==> config.mk <==
export PLATFORM = asap7
export DESIGN_NAME = key_debounce
export DESIGN_NICKNAME = d
export VERILOG_FILES = /design/src/rtl/key_debounce.sv
export SDC_FILE = /design/constraint.sdc
export NUM_CORES = 1
export LEC_CHECK = 0
export BUFFER_PORTS_ARGS = -buffer_cell BUFx2_ASAP7_75t_R
export CELL_PAD_IN_SITES_DETAIL_PLACEMENT = 1
export CELL_PAD_IN_SITES_GLOBAL_PLACEMENT = 1
export CORE_ASPECT_RATIO = 1.1
export CORE_MARGIN = 1.2
export CORE_UTILIZATION = 40
export CORNER = TC
export CTS_CLUSTER_SIZE = 40
export DETAILED_ROUTE_END_ITERATION = 10
export HOLD_SLACK_MARGIN = 8.0
export PLACE_DENSITY = 0.7
export SYNTH_ARGS = -nofsm -noshare
export SYNTH_HDL_FRONTEND = slang
export SYNTH_SLANG_ARGS = --single-unit
==> constraint.sdc <==
# times in ps, capacitances in fF
create_clock -name clk -period 450 [get_ports clk]
set_input_delay 22.5 -clock clk [delete_from_list [all_inputs] [get_ports clk]]
set_output_delay 22.5 -clock clk [all_outputs]
set_load 3 [all_outputs]
==> src/rtl/key_debounce.sv <==
// Push-button debouncer: two-flop synchronizer feeding a four-state qualifier that
// emits a clean level plus one-cycle press/release strobes once the key has settled.
module key_debounce #(
    parameter int CLK_FREQ_HZ = 50000000,
    parameter int DEBOUNCE_MS = 20,
    parameter int KEY_ACTIVE  = 1
) (
    input  logic clk,
    input  logic rst_n,
    input  logic key_in,
    output logic key_level,
    output logic key_press,
    output logic key_release
);

    localparam int DB_CYCLES = CLK_FREQ_HZ / 1000 * DEBOUNCE_MS;
    localparam int CW        = (DB_CYCLES > 1) ? $clog2(DB_CYCLES) : 1;
    localparam logic IDLE_LVL = (KEY_ACTIVE == 0);
    localparam logic [CW-1:0] CNT_LAST = CW'(DB_CYCLES - 1);

    generate
        if (DB_CYCLES < 2 || DB_CYCLES > (1 << 24)) begin : g_bad_cfg
            $error("key_debounce: DB_CYCLES out of range 2..2^24");
        end
    endgenerate

    typedef enum logic [1:0] {
        IDLE         = 2'd0,
        PRESS_WAIT   = 2'd1,
        PRESSED      = 2'd2,
        RELEASE_WAIT = 2'd3
    } state_t;

    state_t        state_q;
    logic          sync1_q;
    logic          sync2_q;
    logic [CW-1:0] cnt_q;
    logic [CW-1:0] cnt_d;
    logic          key_on;

    // Normalised so the FSM always works in "1 = pressed" terms.
    assign key_on = (sync2_q != IDLE_LVL);
    assign cnt_d  = cnt_q + CW'(1);

    always_ff @(posedge clk or negedge rst_n) begin
        if (!rst_n) begin
            sync1_q     <= IDLE_LVL;
            sync2_q     <= IDLE_LVL;
            state_q     <= IDLE;
            cnt_q       <= '0;
            key_level   <= 1'b0;
            key_press   <= 1'b0;
            key_release <= 1'b0;
        end else begin
            sync1_q     <= key_in;
            sync2_q     <= sync1_q;
            key_press   <= 1'b0;
            key_release <= 1'b0;
            case (state_q)
                IDLE: begin
                    if (key_on) begin
                        state_q <= PRESS_WAIT;
                        cnt_q   <= '0;
                    end
                end
                PRESS_WAIT: begin
                    if (!key_on) begin
                        state_q <= IDLE;
                        cnt_q   <= '0;
                    end else if (cnt_q == CNT_LAST) begin
                        state_q   <= PRESSED;
                        cnt_q     <= '0;
                        key_level <= 1'b1;
                        key_press <= 1'b1;
                    end else begin
                        cnt_q <= cnt_d;
                    end
                end
                PRESSED: begin
                    if (!key_on) begin
                        state_q <= RELEASE_WAIT;
                        cnt_q   <= '0;
                    end
                end
                RELEASE_WAIT: begin
                    // Any pressed sample here is bounce: fall back without a strobe.
                    if (key_on) begin
                        state_q <= PRESSED;
                        cnt_q   <= '0;
                    end else if (cnt_q == CNT_LAST) begin
                        state_q     <= IDLE;
                        cnt_q       <= '0;
                        key_level   <= 1'b0;
                        key_release <= 1'b1;
                    end else begin
                        cnt_q <= cnt_d;
                    end
                end
                default: begin
                    state_q <= IDLE;
                    cnt_q   <= '0;
                end
            endcase
        end
    end

endmodule

==> asap7_excerpts/config.mk <==
# Some lines of asap7/config.mk
# A value set with ?= is a default, which the design's own settings replace.
export DONT_USE_CELLS          = *x1p*_ASAP7* *xp*_ASAP7*
export DONT_USE_CELLS          += SDF* ICG*
export PLACE_DENSITY ?= 0.60
export MIN_ROUTING_LAYER       ?= M2
export MIN_CLK_ROUTING_LAYER   ?= M4
export MAX_ROUTING_LAYER       ?= M7
==> asap7_excerpts/tech.lef <==
# Some lines of asap7/lef/asap7_tech_1x_201209.lef
LAYER M2
  TYPE ROUTING ;
  DIRECTION HORIZONTAL ;
  WIDTH 0.018 ;
  PITCH 0.045 0.036 ;
END M2
LAYER M3
  TYPE ROUTING ;
  DIRECTION VERTICAL ;
  PITCH 0.036 ;
  WIDTH 0.018 ;
END M3
LAYER M4
  TYPE ROUTING ;
  DIRECTION HORIZONTAL ;
  PITCH 0.048 ;
  WIDTH 0.024 ;
END M4
LAYER M5
  TYPE ROUTING ;
  DIRECTION VERTICAL ;
  PITCH 0.048 ;
  WIDTH 0.024 ;
END M5
LAYER M6
  TYPE ROUTING ;
  DIRECTION HORIZONTAL ;
  PITCH 0.064 ;
  WIDTH 0.032 ;
END M6
LAYER M7
  TYPE ROUTING ;
  DIRECTION VERTICAL ;
  PITCH 0.064 ;
  WIDTH 0.032 ;
  TYPE ROUTING ;
  DIRECTION VERTICAL ;
END M7
# Some lines of asap7/lef/asap7sc7p5t_28_R_1x_220121a.lef
SITE asap7sc7p5t
  CLASS CORE ;
  SIZE 0.054 BY 0.270 ;
END asap7sc7p5t
==> asap7_excerpts/setRC.tcl <==
# Some lines of asap7/setRC.tcl
# kohm/um and fF/um, for estimates until the routed wires are extracted.
set_layer_rc -layer M2 -resistance 4.62311E-02 -capacitance 1.84542E-01
set_layer_rc -layer M3 -resistance 3.63251E-02 -capacitance 1.53955E-01
set_layer_rc -layer M4 -resistance 2.03083E-02 -capacitance 1.89434E-01
set_layer_rc -layer M5 -resistance 1.93005E-02 -capacitance 1.71593E-01
set_layer_rc -layer M6 -resistance 1.18619E-02 -capacitance 1.76146E-01
set_layer_rc -layer M7 -resistance 1.25311E-02 -capacitance 1.47030E-01
set_wire_rc -signal -resistance 3.23151E-02 -capacitance 1.73323E-01
set_wire_rc -clock -resistance 5.13971E-02 -capacitance 1.44549E-01
==> asap7_excerpts/cells.lib <==
/* Excerpt of the cell library that the flow read, with its values unchanged. It holds, for a
   selection of cell families, the type with the most instances after synthesis (run 1). Some cells
   of the worst setup path after synthesis (run 1) are included. Delay tables are given for some
   arcs of that path, cut to the rows and columns near its slews and loads. Units and nominal
   conditions, the same in each file, are given once. Other cells, attributes and tables are
   omitted. */
/* asap7/lib/NLDM/asap7sc7p5t_INVBUF_RVT_TT_nldm_220122.lib.gz */
library (asap7sc7p5t_INVBUF_RVT_TT_nldm_211120) {
  delay_model : table_lookup;
  capacitive_load_unit (1,ff);
  leakage_power_unit : "1pW";
  time_unit : "1ps";
  voltage_unit : "1V";
  nom_temperature : 25;
  nom_voltage : 0.7;
  operating_conditions (PVT_0P7V_25C) {
    process : 1;
    temperature : 25;
    voltage : 0.7;
  }
  lu_table_template (delay_template_7x7_x1) {
    variable_1 : input_net_transition;
    variable_2 : total_output_net_capacitance;
  }
  cell (BUFx6f_ASAP7_75t_R) {
    area : 0.1458;
    pin (Y) {
      direction : output;
      function : "A";
      max_capacitance : 184.32;
      timing () {
        related_pin : "A";
        timing_sense : positive_unate;
        timing_type : combinational;
        cell_fall (delay_template_7x7_x1) {
          index_1 ("5, 10, 20");
          index_2 ("2.88, 5.76, 11.52");
          values ( \
            "15.8558, 18.1043, 21.8641", \
            "17.6858, 19.9362, 23.7036", \
            "21.2604, 23.4789, 27.2467" \
          );
        }
      }
    }
    pin (A) {
      direction : input;
      capacitance : 1.20287;
    }
  }
  cell (INVx1_ASAP7_75t_R) {
    area : 0.04374;
    leakage_power () {
      value : 51.1588;
    }
    pin (Y) {
      direction : output;
      function : "!A";
      max_capacitance : 46.08;
    }
    pin (A) {
      direction : input;
      capacitance : 0.619928;
    }
  }
}
/* asap7/lib/NLDM/asap7sc7p5t_OA_RVT_TT_nldm_211120.lib.gz */
library (asap7sc7p5t_OA_RVT_TT_nldm_211120) {
  lu_table_template (delay_template_7x7_x1) {
    variable_1 : input_net_transition;
    variable_2 : total_output_net_capacitance;
  }
  cell (OAI21x1_ASAP7_75t_R) {
    area : 0.11664;
    leakage_power () {
      value : 140.085;
    }
    pin (Y) {
      direction : output;
      function : "(!A1 * !A2) + (!B)";
      max_capacitance : 46.08;
      timing () {
        related_pin : "A2";
        timing_sense : negative_unate;
        timing_type : combinational;
        cell_rise (delay_template_7x7_x1) {
          index_1 ("5, 10, 20, 40");
          index_2 ("0.72, 1.44, 2.88");
          values ( \
            "10.3322, 13.1683, 18.7966", \
            "11.6909, 14.5349, 20.1832", \
            "14.1583, 17.2087, 22.8561", \
            "17.7709, 21.4119, 27.9083" \
          );
        }
      }
    }
    pin (A1) {
      direction : input;
      capacitance : 1.1124;
    }
    pin (A2) {
      direction : input;
      capacitance : 0.952497;
    }
    pin (B) {
      direction : input;
      capacitance : 1.25069;
    }
  }
}
/* asap7/lib/NLDM/asap7sc7p5t_SEQ_RVT_TT_nldm_220123.lib */
library (asap7sc7p5t_SEQ_RVT_TT_nldm_220123) {
  lu_table_template (delay_template_7x7) {
    variable_1 : input_net_transition;
    variable_2 : total_output_net_capacitance;
  }
  cell (DFFASRHQNx1_ASAP7_75t_R) {
    area : 0.37908;
    leakage_power () {
      value : 288.555;
    }
    pin (QN) {
      direction : output;
      function : "IQN";
      max_capacitance : 46.08;
      timing () {
        related_pin : "CLK";
        timing_sense : non_unate;
        timing_type : rising_edge;
        cell_fall (delay_template_7x7) {
          index_1 ("5, 10");
          index_2 ("0.72, 1.44, 2.88, 5.76");
          values ( \
            "52.3163, 58.133, 67.2161, 80.6453", \
            "54.0278, 59.8579, 68.9454, 82.3745" \
          );
        }
      }
    }
    pin (CLK) {
      direction : input;
      capacitance : 0.462899;
    }
    pin (D) {
      direction : input;
      capacitance : 0.561679;
    }
    pin (RESETN) {
      direction : input;
      capacitance : 0.73979;
    }
    pin (SETN) {
      direction : input;
      capacitance : 1.07945;
    }
    ff (IQN,IQNN) {
      clear : "!SETN";
      clocked_on : "CLK";
      next_state : "!D";
      preset : "!RESETN";
    }
  }
}
/* asap7/lib/NLDM/asap7sc7p5t_SIMPLE_RVT_TT_nldm_211120.lib.gz */
library (asap7sc7p5t_SIMPLE_RVT_TT_nldm_211120) {
  lu_table_template (delay_template_7x7_x1) {
    variable_1 : input_net_transition;
    variable_2 : total_output_net_capacitance;
  }
  cell (AND3x1_ASAP7_75t_R) {
    area : 0.08748;
    leakage_power () {
      value : 100.76;
    }
    pin (Y) {
      direction : output;
      function : "(A * B * C)";
      max_capacitance : 46.08;
    }
    pin (A) {
      direction : input;
      capacitance : 0.589755;
    }
    pin (B) {
      direction : input;
      capacitance : 0.553015;
    }
    pin (C) {
      direction : input;
      capacitance : 0.55229;
    }
  }
  cell (OR3x2_ASAP7_75t_R) {
    area : 0.10206;
    pin (Y) {
      direction : output;
      function : "(A) + (B) + (C)";
      max_capacitance : 92.16;
      timing () {
        related_pin : "C";
        timing_sense : positive_unate;
        timing_type : combinational;
        cell_fall (delay_template_7x7_x1) {
          index_1 ("20, 40");
          index_2 ("2.88, 5.76");
          values ( \
            "42.3487, 48.9779", \
            "46.2295, 52.843" \
          );
        }
      }
    }
    pin (A) {
      direction : input;
      capacitance : 0.59146;
    }
    pin (B) {
      direction : input;
      capacitance : 0.551112;
    }
    pin (C) {
      direction : input;
      capacitance : 0.58047;
    }
  }
  cell (OR4x1_ASAP7_75t_R) {
    area : 0.10206;
    leakage_power () {
      value : 88.8269;
    }
    pin (Y) {
      direction : output;
      function : "(A) + (B) + (C) + (D)";
      max_capacitance : 46.08;
      timing () {
        related_pin : "C";
        timing_sense : positive_unate;
        timing_type : combinational;
        cell_fall (delay_template_7x7_x1) {
          index_1 ("20, 40");
          index_2 ("0.72, 1.44");
          values ( \
            "39.0437, 43.1296", \
            "42.902, 46.9748" \
          );
        }
      }
    }
    pin (A) {
      direction : input;
      capacitance : 0.596175;
    }
    pin (B) {
      direction : input;
      capacitance : 0.551855;
    }
    pin (C) {
      direction : input;
      capacitance : 0.547777;
    }
    pin (D) {
      direction : input;
      capacitance : 0.567232;
    }
  }
  cell (OR5x1_ASAP7_75t_R) {
    area : 0.11664;
    pin (Y) {
      direction : output;
      function : "(A) + (B) + (C) + (D) + (E)";
      max_capacitance : 46.08;
      timing () {
        related_pin : "E";
        timing_sense : positive_unate;
        timing_type : combinational;
        cell_fall (delay_template_7x7_x1) {
          index_1 ("10, 20, 40, 80");
          index_2 ("0.72, 1.44, 2.88");
          values ( \
            "46.5301, 51.051, 58.3369", \
            "48.4148, 52.9409, 60.2208", \
            "51.6454, 56.1852, 63.4548", \
            "56.4926, 61.1164, 68.4875" \
          );
        }
      }
    }
    pin (A) {
      direction : input;
      capacitance : 0.516661;
    }
    pin (B) {
      direction : input;
      capacitance : 0.469667;
    }
    pin (C) {
      direction : input;
      capacitance : 0.468006;
    }
    pin (D) {
      direction : input;
      capacitance : 0.468636;
    }
    pin (E) {
      direction : input;
      capacitance : 0.505944;
    }
  }
}
### The excerpt's cells in the synthesized netlist (run 1)

Cells by type:

| library cell | number | area (sq um) |
|---|---|---|
| DFFASRHQNx1 | 27 | 10.235 |
| INVx1 | 11 | 0.481 |
| AND3x1 | 10 | 0.875 |
| OR4x1 | 8 | 0.816 |
| OAI21x1 | 7 | 0.816 |
| BUFx6f | 1 | 0.146 |
| OR5x1 | 1 | 0.117 |
| OR3x2 | 1 | 0.102 |
| types not in the excerpt (22) | 57 | 5.949 |
| all cells | 123 | 19.537 |

### Cell delays on the worst setup path before layout (run 1)

Ideal clock, no wire load.

| launch | value |
|---|---|
| path kind | reg-to-reg |
| launch clock arrival | 0.0 ps |

Arc by arc:

| library cell | timing arc | transitions | slew at the input (ps) | output load (fF) | cell delay (ps) |
|---|---|---|---|---|---|
| DFFASRHQNx1 | CLK to QN | rise to fall | 0.0 | 2.52 | 63.2 |
| OR5x1 | E to Y | fall to fall | 35.6 | 1.60 | 56.3 |
| OR3x2 | C to Y | fall to fall | 22.8 | 3.84 | 45.1 |
| OR4x1 | C to Y | fall to fall | 22.9 | 1.20 | 42.3 |
| BUFx6f | A to Y | fall to fall | 17.7 | 5.91 | 22.8 |
| OAI21x1 | A2 to Y | fall to rise | 11.5 | 0.39 | 10.8 |
| OA211x2 | B to Y | rise to rise | 20.7 | 0.56 | 28.2 |

| at the end point | value |
|---|---|
| arrival time | 268.7 ps |
| data required time | 430.4 ps |
| slack | 161.8 ps |

==> results of run 1 <==
==> power by group <==
group / leakage [nW] / switching (W) / internal, W
clock network: 0.307 / 0.0000225 / 0.00000811
logic: 9.97 / 0.00000655 / 0.00000359
registers: 3.94 / 0.00000241 / 0.0000426
==> metal layers <==
| metal | track usage, % | vias to the layer above | share of wire, % | routed length (µm) |
|---|---|---|---|---|
| M7 | 0 | - | 0 | 0 |
| M6 | 0 | 0 | 0 | 0 |
| M5 | 1.26 | 0 | 1.6 | 5 |
| M4 | 1.10 | 6 | 3.9 | 12 |
| M3 | 9.55 | 24 | 52 | 162 |
| M2 | 10.5 | 709 | 42 | 129 |
| M1 | - | 458 | - | - |
==> worst paths after layout <==
check / to / from / slack [ps]
max in group asynchronous: cnt_q[1] / rst_n / 409
hold / removal: cnt_q[10] / rst_n / 11
min in group clk: sync1_q / key_in / 12
hold reg to reg: key_on / sync1_q / 47
setup / recovery: cnt_q[14] / cnt_q[17] / 95
setup reg to reg: cnt_q[14] / cnt_q[17] / 95
==> worst register-to-register path: stages (launching register included) <==
cell         delay, ps
DFFASRHQNx1         89
NOR3x1              20
AND5x1              43
AND4x1              58
NOR2x1              73
OA211x2             70
==> what timing repair did <==
item	CTS	global route
hold buffers	5	0
hold endpoints to repair	28	0
resized for setup	0	0
endpoints found under the setup margin	0	0
==> cell families after synthesis <==
group / count (synthesis)
AO/OA/AOI/OAI: 17
XOR/XNOR: 8
buffers and inverters: 17
flip-flops: 27
other: 1
AND/OR/NAND/NOR: 53
==> per-stage QoR <==
stage,std cells,total power (W),hold WS (ps)
final,209,0.0000858,10.8
after global routing,209,0.0000899,8.17
after CTS,209,0.0000865,10.0
after detailed placement,200,0.0000561,28.1
after global placement,200,0.0000560,28.0
after floorplan,149,0.0000548,1.34
==> placed cells by master, fill, tap and decap left out <==
master       count
AND2x2           6
AND2x4           1
AND3x1          10
AND3x2           1
AND4x1           3
AND5x1           1
AO21x1           3
AOI21x1          1
BUFx2           13
DFFASRHQNx1     27
INVx1           11
INVx4            1
NAND2x1          7
NOR2x1           4
NOR3x1           1
OA211x2          5
OA21x2           1
OAI21x1          7
OR2x2            3
OR3x1            5
OR3x2            1
OR4x1            8
OR4x2            1
OR5x1            1
TIEHIx1         27
XNOR2x1          1
XNOR2x2          3
XOR2x1           1
XOR2x2           3
==> registers in the layout, summed over array words and instances, names as in the netlist <==
register     flops
sync1_q          1
key_press        1
state_q          2
key_level        1
cnt_q           20
key_release      1
key_on           1
==> area by class of cell <==
| class | instances | area (µm²) |
|---|---|---|
| sequential | 27 | 10.2 |
| timing repair buffer | 10 | 0.729 |
| clock buffer | 3 | 0.219 |
| inverter | 11 | 0.481 |
| tap | 52 | 1.52 |
| multi-input combinational | 78 | 8.24 |
| tie | 27 | 1.18 |
| fill | 299 | 23.6 |
| clock inverter | 1 | 0.0875 |
==> results_dict.tcl, run 1 <==
set metrics [dict create \
    arrival_ps 406 \
    drt-initial-drc-count 16 \
    tightestPinTransition_ps 129 \
    clk_latency_ps 52 \
    port_buffers 5 \
    crit_family "simple AND/OR/NAND/NOR gates" \
    start_util_pct 42.2 \
    ys_async_sr_fraction_pct 100 \
    grt_max_degree 28 \
    syn-mean-instance-area_um2 0.159 \
    synth-simple-area-share_pct 25.8 \
    synthAdderAreaFrac_pct 0 \
    synth_comb_area_leader "simple AND/OR/NAND/NOR gates" \
    crit_required_ps 500 \
    die_area_um2 88.2 \
    hold_viol 0 \
    cts.sinks 27 \
    layout-drive-gt1-share_pct 24.8 \
    vias 1197 \
    yosys.area.top_type "DFFASRHQNx1" \
    die_w_um 9.06 \
    synth_common_cells "DFFASRHQNx1 (27), INVx1 (11), AND3x1 (10)" \
    grt_pass1_vias 1176 \
    place.gp.congestion 0.499 \
    grt_overflow 0 \
    cap_violations 0 \
    synth_warnings 1 \
    reg2reg_depth 5 \
    dp_hpwl_um 228 \
    powerDensity_nw_per_um2 3780 \
    final.setup.tns_ps 0 \
    worst_slack_ps 94.8 \
    yosysMostFrequentCell "DFFASRHQNx1" \
    drc 0 \
    design_area_um2 22.7 \
    min_path_type "input pin to asynchronous set/reset pin" \
    maxSlewViolCount 0 \
    pre_cts_ws_ps 98.7 \
    cp.depth 5 \
    timing.fmax_ghz 2.81 \
    wl_per_cell_um 1.48 \
    path_buf_inv 0 \
    area_delta_synth_final_pct 16.1 \
    tritoncts "done" \
    synthFlopType "DFFASRHQNx1" \
    cts_buffer_depth 2 \
    ioPinCount 6 \
    coreArea_um2 46.2 \
    cts_made_buffers 3 \
    crit_chain "NOR3x1 > AND5x1 > AND4x1 > NOR2x1 > OA211x2" \
    syn_inst 123 \
    cp_max_fo 20 \
    layout_min_cycle_time_ps 355 \
    critPathKind "flop to flop" \
    start_kind "flop" \
    slew_headroom_pct 59.7 \
    synth-xor-area-share_pct 6.72 \
    power_leakage_nw 14.2 \
    placed_area_um2 22.0 \
    grt_pass1_wl_um 535 \
    syn_area_um2 19.5 \
    synth_seq_cells 27 \
    cts_root_buf "BUFx2" \
    die_y_um 9.73 \
    cp_slowest_cell "DFFASRHQNx1" \
    yosysUniqueCellTypes 30 \
    period_share_pct 78.9 \
    fin_nets 161 \
    synth_compound_area_share_pct 9.63 \
    outcome "finished, final reports clean" \
    finalSetupViolCount 0 \
    final_util_pct 49.1 \
    finClkSkew_ps 5.39 \
    routed_wl_um 309 \
    synth_area_leaders "DFFASRHQNx1 (52%), AND3x1 (4.5%), OAI21x1 (4.2%)" \
    netlist.area_leader.share_pct 52.4 \
    rows 26 \
    yosysSeqAreaShare_pct 52.4 \
    track_usage_pct 4.63 \
    drt-vias-per-instance 5.73 \
    endpoint_kind "flop" \
    peakVddDrop_v 0.000993 \
    clk_pin_slew_ps 48 \
    antenna_cells 0 \
    rsz0062_at_grt "false" \
    htree_num_levels 1 \
    dr.pass1.iters 2 \
    ant_nets 0 \
    max_stage_delay_ps 89 \
    cts_setup_buffers 0 \
]
Power figures use the tool's default switching activity.
==> run 2, diff against run 1 <==
==> constraint.sdc (replaced) <==
# times in ps, capacitances in fF
create_clock -name clk -period 350 [get_ports clk]
set_input_delay 17.5 -clock clk [delete_from_list [all_inputs] [get_ports clk]]
set_output_delay 17.5 -clock clk [all_outputs]
set_load 3 [all_outputs]
==> run 2 against run 1 <==
Net effect: largest cell class unchanged; global-route usage is 0.30 points higher; cell count is 0.96% higher; critical path type unchanged; hold slack worse by 2.5 ps; die area stayed put.
==> results_dict.tcl, run 2 (synthesis results as in run 1) <==
set metrics [dict create \
    outcome "finished, final reports clean" \
    layout-drive-gt1-share_pct 25.8 \
    grt_pass1_vias 1227 \
    vias 1205 \
    drt-initial-drc-count 23 \
    power_w 0.000110 \
    grt_overflow 0 \
    largest_register_ffs 20 \
    p_sw_w 0.0000381 \
    area_delta_synth_final_pct 16.9 \
    wl_per_cell_um 1.55 \
    drt-vias-per-instance 5.71 \
    hold_viol 0 \
    drc 0 \
    slew_headroom_pct 63.2 \
    cts_root_buf "BUFx2" \
    reg2reg_depth 5 \
    critPathKind "flop to flop" \
    cts_made_buffers 3 \
    clk_pin_slew_ps 44 \
    r2r_start "cnt_q[5]" \
    clk_latency_ps 51 \
    die_area_um2 88.2 \
    port_buffers 5 \
    powerDensity_nw_per_um2 4800 \
    largestRegisters "cnt_q x20, state_q x2" \
    start_util_pct 42.2 \
    cts_buffer_depth 2 \
    peakVddDrop_v 0.00134 \
    cap_violations 0 \
    regMostFlops "cnt_q" \
    switching_share_pct 34.7 \
    power_leakage_nw 14.5 \
    period_share_pct 89.7 \
    timing.fmax_ghz 3.18 \
    dp_hpwl_um 241 \
    crit_required_ps 386 \
    critPathLaunch "cnt_q[5]" \
    timing.rr.end "cnt_q[15]" \
    tritoncts "done" \
    place.gp.congestion 0.495 \
    p_comb_share_pct 12.5 \
    min_path_type "input pin to asynchronous set/reset pin" \
    dr.pass1.iters 3 \
    fillers 303 \
    final_util_pct 49.4 \
    routed_wl_um 326 \
    p_seq_share_pct 52.8 \
    finalSetupViolCount 0 \
    cp_max_fo 7 \
    tightestPinTransition_ps 118 \
    grt_pass1_wl_um 570 \
    die_y_um 9.73 \
    final.setup.tns_ps 0 \
    placed_cells 202 \
    fin_nets 163 \
    start_kind "flop" \
    intPower_w 0.0000716 \
    layout_min_cycle_time_ps 314 \
    grt_max_degree 28 \
    die_w_um 9.06 \
    arrival_ps 350 \
    maxSlewViolCount 0 \
    track_usage_pct 4.93 \
    finClkSkew_ps 4.86 \
    fin_cells 211 \
    p_clk_share_pct 34.7 \
    rows 26 \
    r2r_slack_ps 36 \
    cts_setup_buffers 0 \
    layout_common_cells "DFFASRHQNx1 (27), TIEHIx1 (27), BUFx2 (14)" \
    endpoint_kind "flop" \
    htree_num_levels 1 \
    rsz0062_at_grt "false" \
    ioPinCount 6 \
    antenna_cells 0 \
    cts.sinks 27 \
    coreArea_um2 46.2 \
    ant_nets 0 \
]
[run 2: cell types whose count changed in the layout (fill, tap and decap cells not counted), sizes merged]
cell / before / now
INV: 12 / 11
BUF: 13 / 16
[run 2: timing repair]
action                     in CTS  in global routing
setup endpoints to repair       0                  0
resized for setup               0                  0
hold buffers                    5                  0
hold endpoints to repair       28                  0
[run 2: routing by layer]
| layer | track usage [%] | routed length [µm] | vias to the layer above |
|---|---|---|---|
| M1 | - | - | 463 |
| M2 | 10.3 | 130 | 714 |
| M3 | 11.1 | 182 | 23 |
| M4 | 1.25 | 10 | 5 |
| M5 | 0.982 | 3 | 0 |
| M6 | 0 | 0 | 0 |
| M7 | 0 | 0 | - |
[run 2: worst max path at each step]
stage / end / slack (ps)
after global placement: cnt_q[13] / 49
after global routing: cnt_q[15] / 25
final: cnt_q[15] / 36
after floorplan: cnt_q[13] / 62
after detailed placement: cnt_q[13] / 43
after CTS: cnt_q[15] / 36
[run 2: power by group through the flow]
stage,Sequential [W],Clock [W],Combinational [W]
2_1_floorplan,0.0000585,0,0.0000119
4_1_cts,0.0000580,0.0000388,0.0000137
6_report,0.0000579,0.0000381,0.0000137
3_3_place_gp,0.0000599,0,0.0000125
3_5_place_dp,0.0000601,0,0.0000127
5_1_grt,0.0000582,0.0000416,0.0000148
[run 2: layout make-up]
| cell class | instances | area (µm²) | share of cell area (%) |
|---|---|---|---|
| inverter | 11 | 0.481 | 2.11 |
| clock buffer | 4 | 0.292 | 1.28 |
| multi-input combinational | 78 | 8.24 | 36.1 |
| sequential | 27 | 10.2 | 44.8 |
| tap | 52 | 1.52 | 6.64 |
| tie | 27 | 1.18 | 5.17 |
| timing repair buffer | 12 | 0.904 | 3.96 |
[run 2: stage by stage]
stage / worst slack [ps] / cell area, µm² / hold slack (ps)
2_1_floorplan: 61.8 / 20.7 / -3.66
3_3_place_gp: 48.9 / 22.2 / 23.0
3_5_place_dp: 42.6 / 22.2 / 23.1
4_1_cts: 36.3 / 22.8 / 8.60
5_1_grt: 25.5 / 22.8 / 8.06
6_report: 35.9 / 22.8 / 8.35
[run 2: worst max-delay path, cell delays in order (launching register included)]
cell and delay, ps:
DFFASRHQNx1 80, OR5x1 58, OR3x2 47, OR4x1 65
OAI21x1 19, OA211x2 28
==> run 3, diff against run 2 <==
--- a/config.mk
+++ b/config.mk
@@ -16,6 +16,7 @@
 export DETAILED_ROUTE_END_ITERATION = 10
 export HOLD_SLACK_MARGIN = 8.0
 export PLACE_DENSITY = 0.7
+export SETUP_SLACK_MARGIN = 50.0
 export SYNTH_ARGS = -nofsm -noshare
 export SYNTH_HDL_FRONTEND = slang
 export SYNTH_SLANG_ARGS = --single-unit
==> run 3 against run 2 <==
Net effect: highest routed layer unchanged; cell count up 3.8%; fmax up 6.3%; critical path depth rose by 1; routed wire length increased by 3.4%; clock power about the same; clock skew shrank 0.14 ps; utilization is 1.5 points higher; setup slack improved by 19 ps; critical path type unchanged; register-to-register slack gained 19 ps.
==> results_dict.tcl, run 3 (synthesis results as in run 1) <==
set metrics [dict create \
    outcome "finished, final reports clean" \
    cap_violations 0 \
    routed_wl_um 337 \
    cp_slowest_cell "DFFASRHQNx1" \
    drt-vias-per-instance 5.74 \
    coreArea_um2 46.2 \
    cts_root_buf "BUFx2" \
    ioPinCount 6 \
    endpoint_kind "flop" \
    wl_m4_um 15 \
    r2r_slack_ps 54 \
    track_usage_pct 5.10 \
    max_stage_delay_ps 70 \
    crit_family "simple AND/OR/NAND/NOR gates" \
    clk_latency_ps 50 \
    arrival_ps 331 \
    cts_made_buffers 3 \
    largest_register_ffs 20 \
    r2r_start "cnt_q[4]" \
    critPathKind "flop to flop" \
    wl_per_cell_um 1.54 \
    die_area_um2 88.2 \
    wl_m3_um 192 \
    wl_m2_um 126 \
    cp_max_fo 5 \
    fillers 311 \
    finClkSkew_ps 4.72 \
    tritoncts "done" \
    area_delta_synth_final_pct 20.6 \
    finalSetupViolCount 0 \
    grt_max_degree 28 \
    tightestPinTransition_ps 119 \
    fin_nets 171 \
    final.setup.tns_ps 0 \
    start_util_pct 42.2 \
    grt_overflow 0 \
    layout-drive-gt1-share_pct 29.9 \
    dp_hpwl_um 241 \
    port_buffers 5 \
    rsz0062_at_grt "true" \
    hold_viol 0 \
    slew_headroom_pct 62.8 \
    cts_buffer_depth 2 \
    drc 0 \
    rows 26 \
    power_w 0.000111 \
    cts.sinks 27 \
    place.gp.congestion 0.495 \
    regMostFlops "cnt_q" \
    min_path_type "input pin to asynchronous set/reset pin" \
    ant_nets 0 \
    timing.fmax_ghz 3.38 \
    maxSlewViolCount 0 \
    largestRegisters "cnt_q x20, state_q x2" \
    peakVddDrop_v 0.00134 \
    grt_pass1_vias 1247 \
    vias 1257 \
    die_y_um 9.73 \
    power_leakage_nw 16.1 \
    reg2reg_depth 6 \
    period_share_pct 84.4 \
    path_buf_inv 1 \
    crit_required_ps 385 \
    crit_chain "OR5x1 > OR3x2 > BUFx3 > OR4x2 > NOR2x1 > OA211x2" \
    htree_num_levels 1 \
    antenna_cells 0 \
    clk_pin_slew_ps 44 \
    layout_min_cycle_time_ps 296 \
    grt_pass1_wl_um 589 \
    die_w_um 9.06 \
    timing.rr.end "cnt_q[10]" \
    powerDensity_nw_per_um2 4710 \
    start_kind "flop" \
    drt-initial-drc-count 20 \
    layout_common_cells "DFFASRHQNx1 (27), TIEHIx1 (27), BUFx2 (14)" \
    dr.pass1.iters 2 \
]
run 3: worst max-delay path by stage:
stage / cells after the start / slack, ps / to / start
final: 6 / 54 / cnt_q[10] / cnt_q[4]
after global routing: 6 / 46 / cnt_q[10] / cnt_q[5]
after CTS: 5 / 51 / cnt_q[17] / cnt_q[12]
after detailed placement: 5 / 43 / cnt_q[13] / cnt_q[5]
after global placement: 5 / 49 / cnt_q[13] / cnt_q[5]
after floorplan: 6 / 62 / cnt_q[13] / cnt_q[5]
run 3: metrics by stage:
step / hold slack [ps] / setup WS (ps) / cells / cell area (µm²) / utilization, %
floorplan: -3.66 / 61.8 / 149 / 20.7 / -
global placement: 23.0 / 48.9 / 202 / 22.2 / 48.0
detailed placement: 23.1 / 42.6 / 202 / 22.2 / 48.0
CTS: 8.60 / 50.8 / 216 / 23.3 / 50.4
global route: 8.06 / 45.9 / 219 / 23.6 / 50.9
finish: 8.63 / 54.5 / 219 / 23.6 / 50.9
run 3: layout make-up:
cell class | instances | area (µm²) | area share [%]
Sequential cell | 27 | 10.2 | 43.4
Multi-Input combinational cell | 78 | 8.25 | 35.0
Timing Repair Buffer | 20 | 1.60 | 6.81
Tap cell | 52 | 1.52 | 6.44
Tie cell | 27 | 1.18 | 5.01
Inverter | 11 | 0.481 | 2.04
Clock buffer | 4 | 0.292 | 1.24
run 3: worst min-delay path: stages:
cell,delay (ps)
BUFx2,13
BUFx2,15
BUFx2,56
run 3: timing repair:
action                                 CTS  global route
endpoints found under the hold margin   28             0
gates cloned                             0             0
hold buffers                             5             0
gates resized for setup                  1             0
setup endpoints to repair                4            13
pin swaps                                0             2
setup buffers                            5             3
run 3: layer usage:
layer	track usage, %	up-vias	part of all wire [%]
M6	0	0	0
M1	-	479	-
M4	1.25	7	4.5
M7	0	-	0
M2	10.5	735	37
M3	11.7	36	57
M5	0.982	0	0.89
run 3: power breakdown:
| group | internal, W | leakage, nW | switching [W] | total (W) |
|---|---|---|---|---|
| Combinational | 0.00000601 | 11.9 | 0.00000974 | 0.0000158 |
| Sequential | 0.0000548 | 3.94 | 0.00000241 | 0.0000572 |
| Clock | 0.0000117 | 0.273 | 0.0000262 | 0.0000379 |
